## src/rtl/clip_interp_unit.sv

```systemverilog
// Clip-space interpolation unit: computes a signed fixed-point ratio t = num/den
// with a bit-serial restoring divider, then linearly interpolates CHANNELS packed
// attributes between v1 and v2 one channel per cycle. Fixed latency, one request
// in flight at a time.
module clip_interp_unit #(
    parameter int WIDTH    = 32,
    parameter int FRAC     = 8,
    parameter int CHANNELS = 4,
    parameter int CLAMP    = 1
) (
    input  logic                         clk,
    input  logic                         rst_n,
    input  logic                         in_valid,
    output logic                         in_ready,
    input  logic signed [WIDTH-1:0]      in_num,
    input  logic signed [WIDTH-1:0]      in_den,
    input  logic [CHANNELS*WIDTH-1:0]    in_v1,
    input  logic [CHANNELS*WIDTH-1:0]    in_v2,
    output logic                         out_valid,
    input  logic                         out_ready,
    output logic signed [WIDTH-1:0]      out_t,
    output logic [CHANNELS*WIDTH-1:0]    out_attr,
    output logic                         out_div_zero
);

    localparam int CW = $clog2(FRAC + CHANNELS + 1) + 1;
    localparam logic [CW-1:0]    DIV_LAST = CW'(FRAC);
    localparam logic [CW-1:0]    INT_LAST = CW'(CHANNELS - 1);
    localparam logic [WIDTH-1:0] ONE      = WIDTH'(1) << FRAC;

    typedef enum logic [1:0] {IDLE, DIVIDE, INTERP, DONE} state_t;

    state_t state, state_next;
    logic [CW-1:0] cnt;
    logic accept;

    logic [WIDTH:0] num_ext, den_ext, num_mag_in, den_mag_in;
    logic [WIDTH:0] rem, den_mag;
    logic [FRAC-1:0] quo;
    logic neg_r, sat_r, dz_r;
    logic [CHANNELS*WIDTH-1:0] v1_r, v2_r, attr_r;
    logic signed [WIDTH-1:0] t_r;

    logic [WIDTH+1:0] trial;
    logic take;
    logic [FRAC:0] quo_next;
    logic [WIDTH-1:0] mag, t_calc;

    logic signed [WIDTH-1:0] v1_k, v2_k;
    logic signed [WIDTH:0] diff;
    logic signed [2*WIDTH+1:0] prod;
    logic [WIDTH-1:0] attr_k;

    assign accept       = in_valid & in_ready;
    assign out_t        = t_r;
    assign out_attr     = attr_r;
    assign out_div_zero = dz_r;

    // Next-state logic and handshake outputs; ready only when idle, valid only when done
    always_comb begin
        state_next = state;
        in_ready   = 1'b0;
        out_valid  = 1'b0;
        case (state)
            IDLE: begin
                in_ready = 1'b1;
                if (in_valid) state_next = DIVIDE;
            end
            DIVIDE: begin
                if (cnt == DIV_LAST) state_next = INTERP;
            end
            INTERP: begin
                if (cnt == INT_LAST) state_next = DONE;
            end
            DONE: begin
                out_valid = 1'b1;
                if (out_ready) state_next = IDLE;
            end
            default: state_next = IDLE;
        endcase
    end

    // State register; reset drops any in-flight request immediately
    always_ff @(posedge clk or negedge rst_n) begin
        if (!rst_n) state <= IDLE;
        else        state <= state_next;
    end

    // Cycle counter within DIVIDE and INTERP, restarted on every state change
    always_ff @(posedge clk or negedge rst_n) begin
        if (!rst_n)
            cnt <= '0;
        else if (state != state_next || state == IDLE || state == DONE)
            cnt <= '0;
        else
            cnt <= cnt + 1'b1;
    end

    // Operand magnitudes one bit wider so the most negative value negates cleanly
    always_comb begin
        num_ext    = {in_num[WIDTH-1], in_num};
        den_ext    = {in_den[WIDTH-1], in_den};
        num_mag_in = num_ext[WIDTH] ? -num_ext : num_ext;
        den_mag_in = den_ext[WIDTH] ? -den_ext : den_ext;
    end

    // One restoring-division step per cycle plus final sign, saturation and clamp of t
    always_comb begin
        trial    = (cnt == '0) ? {1'b0, rem} : {rem, 1'b0};
        take     = trial >= {1'b0, den_mag};
        quo_next = {quo, take};
        if (dz_r)       mag = '0;
        else if (sat_r) mag = ONE;
        else            mag = WIDTH'(quo_next);
        if (neg_r) t_calc = (CLAMP != 0) ? '0 : -mag;
        else       t_calc = mag;
    end

    // Interpolation of the channel currently sitting in the low slice of the endpoint registers
    always_comb begin
        v1_k   = v1_r[WIDTH-1:0];
        v2_k   = v2_r[WIDTH-1:0];
        diff   = {v2_k[WIDTH-1], v2_k} - {v1_k[WIDTH-1], v1_k};
        prod   = {{(WIDTH+1){diff[WIDTH]}}, diff} * {{(WIDTH+2){t_r[WIDTH-1]}}, t_r};
        attr_k = v1_k + WIDTH'(prod >>> FRAC);
    end

    // Datapath: capture on accept, divide, then shift channels through the interpolator
    always_ff @(posedge clk or negedge rst_n) begin
        if (!rst_n) begin
            rem     <= '0;
            den_mag <= '0;
            quo     <= '0;
            neg_r   <= 1'b0;
            sat_r   <= 1'b0;
            dz_r    <= 1'b0;
            v1_r    <= '0;
            v2_r    <= '0;
            attr_r  <= '0;
            t_r     <= '0;
        end else begin
            case (state)
                IDLE: begin
                    if (accept) begin
                        rem     <= num_mag_in;
                        den_mag <= den_mag_in;
                        quo     <= '0;
                        neg_r   <= in_num[WIDTH-1] ^ in_den[WIDTH-1];
                        sat_r   <= num_mag_in >= den_mag_in;
                        dz_r    <= (in_den == '0);
                        v1_r    <= in_v1;
                        v2_r    <= in_v2;
                    end
                end
                DIVIDE: begin
                    rem <= take ? (WIDTH+1)'(trial - {1'b0, den_mag}) : trial[WIDTH:0];
                    quo <= quo_next[FRAC-1:0];
                    if (cnt == DIV_LAST) t_r <= t_calc;
                end
                INTERP: begin
                    attr_r <= (CHANNELS*WIDTH)'({attr_k, attr_r} >> WIDTH);
                    v1_r   <= v1_r >> WIDTH;
                    v2_r   <= v2_r >> WIDTH;
                end
                default: ;
            endcase
        end
    end

endmodule
```

## config.mk

```make
export PLATFORM = asap7
export DESIGN_NAME = clip_interp_unit
export DESIGN_NICKNAME = d
export VERILOG_FILES = /design/src/rtl/clip_interp_unit.sv
export SDC_FILE = /design/constraint.sdc
export NUM_CORES = 2
export LEC_CHECK = 0
export ABC_AREA = 1
export BUFFER_PORTS_ARGS = -buffer_cell BUFx2_ASAP7_75t_R
export CORE_MARGIN = 1.5
export CORE_UTILIZATION = 30
export CORNER = BC
export DETAILED_ROUTE_END_ITERATION = 12
export GPL_ROUTABILITY_DRIVEN = 0
export REMOVE_ABC_BUFFERS = 1
export SYNTH_ARGS = -nofsm -noshare
export SYNTH_HDL_FRONTEND = slang
export SYNTH_SLANG_ARGS = --single-unit
```

## constraint.sdc

```tcl
# times in ps, capacitances in fF
create_clock -name clk -period 2670 [get_ports clk]
set_input_delay 801 -clock clk [delete_from_list [all_inputs] [get_ports clk]]
set_output_delay 801 -clock clk [all_outputs]
set_load 5 [all_outputs]
```

==> results by group <==
Floorplanning
  • Initial Utilization: 0.303
  • I/O pins: 487
  • Row count: approximately 170
  • Die X: ~50 µm
  • Core ar.: 2070 µm²
  • Die area: about 2400 µm²
  • Die Ht: about 49 µm

Route
  • DR pass1 iterations: 4
  • WL M3: 8010 µm
  • Wl on M2: 6070 µm
  • Final routed DRC violation total: 0
  • DR WL/cell: 2.60 µm
  • DR WL M4: between 1500 and 2000 µm
  • Vias per cell: between 7 and 8
  • Final wirelength: roughly 16000 µm
  • Final ANT Viol Nets: 0
  • Via count: about 45000
  • 1st-iter DRT viols: between 800 and 900

Layout
  • Antenna cells: 0
  • Register area: around 180 µm²
  • Area Growth Syn to Fin: 11.5%
  • Area of the multi-input gates: 391 µm²
  • # nets final: 6389
  • Final core occ: 0.338
  • Most common cell after layout, fill and taps aside: INVx1
  • Share of layout cells above drive strength 1: 0.281
  • Commonest non-fill, non-tap cells in the layout: 844 x INVx1, 501 x NAND2x1, 478 x NOR2x1
  • Fill count: just under 10000

Setup path
  • RR Startpoint: v1_r[3]
  • Worst-path maximum fanout: 9
  • Critical Path Start: v1_r[3]
  • Worst Path Arrival: 1310 ps
  • Peak per-stage delay on the critical path: 94 ps
  • Critical path's slowest cell: FAx1
  • Worst setup path class: flip-flop to flip-flop
  • Crit end category: flip-flop
  • Critical path launch point type: flip-flop
  • CP Data Required Time: 2724 ps

Place
  • DPL Wire Length: ~13000 µm
  • IO buf count: 463
  • Place WS: between 1000 and 1500 ps

Timing
  • Max-slew violations: 13
  • Tmin final: 1256 ps
  • Post-route setup TNS: 0 ps
  • Clock skew: approximately 12 ps
  • Final period util: 0.470
  • RSZ-0062 raised after global routing: false
  • Worst Max-Slew Pin Slew: roughly 320 ps
  • Final hold slack: approximately 38 ps
  • # setup viols final: 0
  • Slew margin rel.: -0.0137
  • Final worst slack: 1414 ps
  • Hold Vio Cnt, Final: 0
  • Fmax: around 800 MHz

Logic synthesis
  • FFs w/ async S/R, synth: 1.00
  • Sequential fraction of the synthesis area: 0.288
  • Post-Syn Area: roughly 630 µm²
  • Synth Area per Inst: 0.124 µm²
  • Most used flip-flop cell after synthesis: DFFASRHQNx1
  • Post-Synthesis Cells: 5070
  • Unique masters post-synth: 43
  • Post-synthesis register bit count: 476
  • Ys Warns: 1

Power
  • Overall Power: approximately 3200 µW
  • Pwr dens: 4640 nW/µm²
  • Peak supply drop: 1.36 mV
  • Lkg Pwr: a little over 0.4 µW

Clock tree
  • Inserted Clock Buffers: 31
  • CTS tree: built
  • CTS Buffer Depth: 3
  • Post-cts resize count: 0
  • H-tree Lvls: 1
  • Root Buffer: BUFx16f
  • Post-cts hold buffer count: 0
  • Worst-skew pair later-pin latency: ~80 ps
  • Setup Buffers After CTS: 0
  • Clk sinks: 476
  • Worst-path clk slew: between 10 and 15 ps

GRT
  • Pin count of the biggest net entering global routing: around 120
  • Vias in the first global route: roughly 42000
  • Wire length of the first global-routing pass: 24400 µm
  • All-layer global routing usage: 0.0808
  • Total gr overflow: 0

Run status
  • Status: finished with violations
  • Failing checks: max-slew violations

Worst hold path
  • Hold/Removal Path Class: flip-flop to flip-flop
  • Min-Delay Startpoint: v1_r[68]

Run
  • Maxcap violations: 0
synthesized netlist by cell type (16+ instances only):
master	count	area [µm²]
AOI21x1	369	43.0
NOR2x1	479	41.9
INVx1	846	37.0
XOR2x2	305	48.9
OAI21x1	176	20.5
OR2x2	16	1.40
AND2x2	382	33.4
OA21x2	69	7.04
OA211x2	191	22.3
AO32x1	80	9.33
FAx1	206	42.0
NAND3x1	23	3.69
DFFASRHQNx1	476	180
AND3x1	93	8.14
XNOR2x2	96	15.4
NAND2x1	501	43.8
AO21x1	419	36.7
BUFx2	232	16.9
metal layers:
| metal | GRT usage | up-vias | share of wire |
|---|---|---|---|
| M4 | 0.0221 | 468 | 0.093 |
| M6 | 0 | 0 | 0.00031 |
| M1 | - | 16700 | - |
| M3 | 0.166 | 2233 | 0.49 |
| M2 | 0.183 | 25900 | 0.37 |
| M5 | 0.0223 | 14 | 0.048 |
| M7 | 0 | - | 0 |
final timing paths:
path	endpoint	slack, ps	cells after the start
max	out_attr[127]	1414	51
min	v1_r[68]	38	1
max reg2reg	out_attr[127]	1414	51
min reg2reg	v1_r[68]	38	1
max in group asynchronous	v1_r[65]	1677	4
min in group asynchronous	out_attr[94]	730	1
flip-flops by register name (all words and copies together), names as in the netlist:
register and count:
cnt 5, out_div_zero 1, rem 33, v2_r 128
out_attr 128, v1_r 128, out_t 9, den_mag 32
sat_r 1, neg_r 1, state 2, quo 8
area by class of cell:
type | count | share of cell area
tie cells | 499 | 0.0312
multi-input cells | 3500 | 0.560
repair buffers | 497 | 0.0536
clock buffers | 42 | 0.0223
clock inverters | 15 | 0.00365
well taps | 421 | 0.0176
flip-flops and latches | 476 | 0.258
inverters | 854 | 0.0538
critical path, delay by kind of cell (launching register included):
family	cells	cell delay (ps)
flip-flops	1	54
adder cells (fa/ha/maj)	7	383
XOR/XNOR	2	66
AO/OA/AOI/OAI	19	360
buffers and inverters	9	145
AND/OR/NAND/NOR	14	210
cell families (layout without fill, tap and decap cells):
logic type / Yosys count / after routing / share of synthesized area
other: 2 / 499 / 0.000140
buffers and inverters: 1092 / 1408 / 0.0878
AND/OR/NAND/NOR: 1534 / 1534 / 0.220
adder cells (fa/ha/maj): 221 / 221 / 0.0703
AO/OA/AOI/OAI: 1343 / 1343 / 0.231
flip-flops: 476 / 476 / 0.288
XOR/XNOR: 402 / 402 / 0.103
power by group:
part	switching (µW)	internal [µW]	total (µW)
sequential	115	455	570
combinational	1360	1010	2380
clock	114	181	295
metrics by stage:
| stage | instance area (µm²) | cells |
|---|---|---|
| after global placement | 680 | 6246 |
| after global routing | 699 | 6304 |
| final | 699 | 6304 |
| after CTS | 698 | 6303 |
| after detailed placement | 680 | 6246 |
| after floorplan | 631 | 5329 |
No activity file was read; power rests on OpenSTA's default activity.
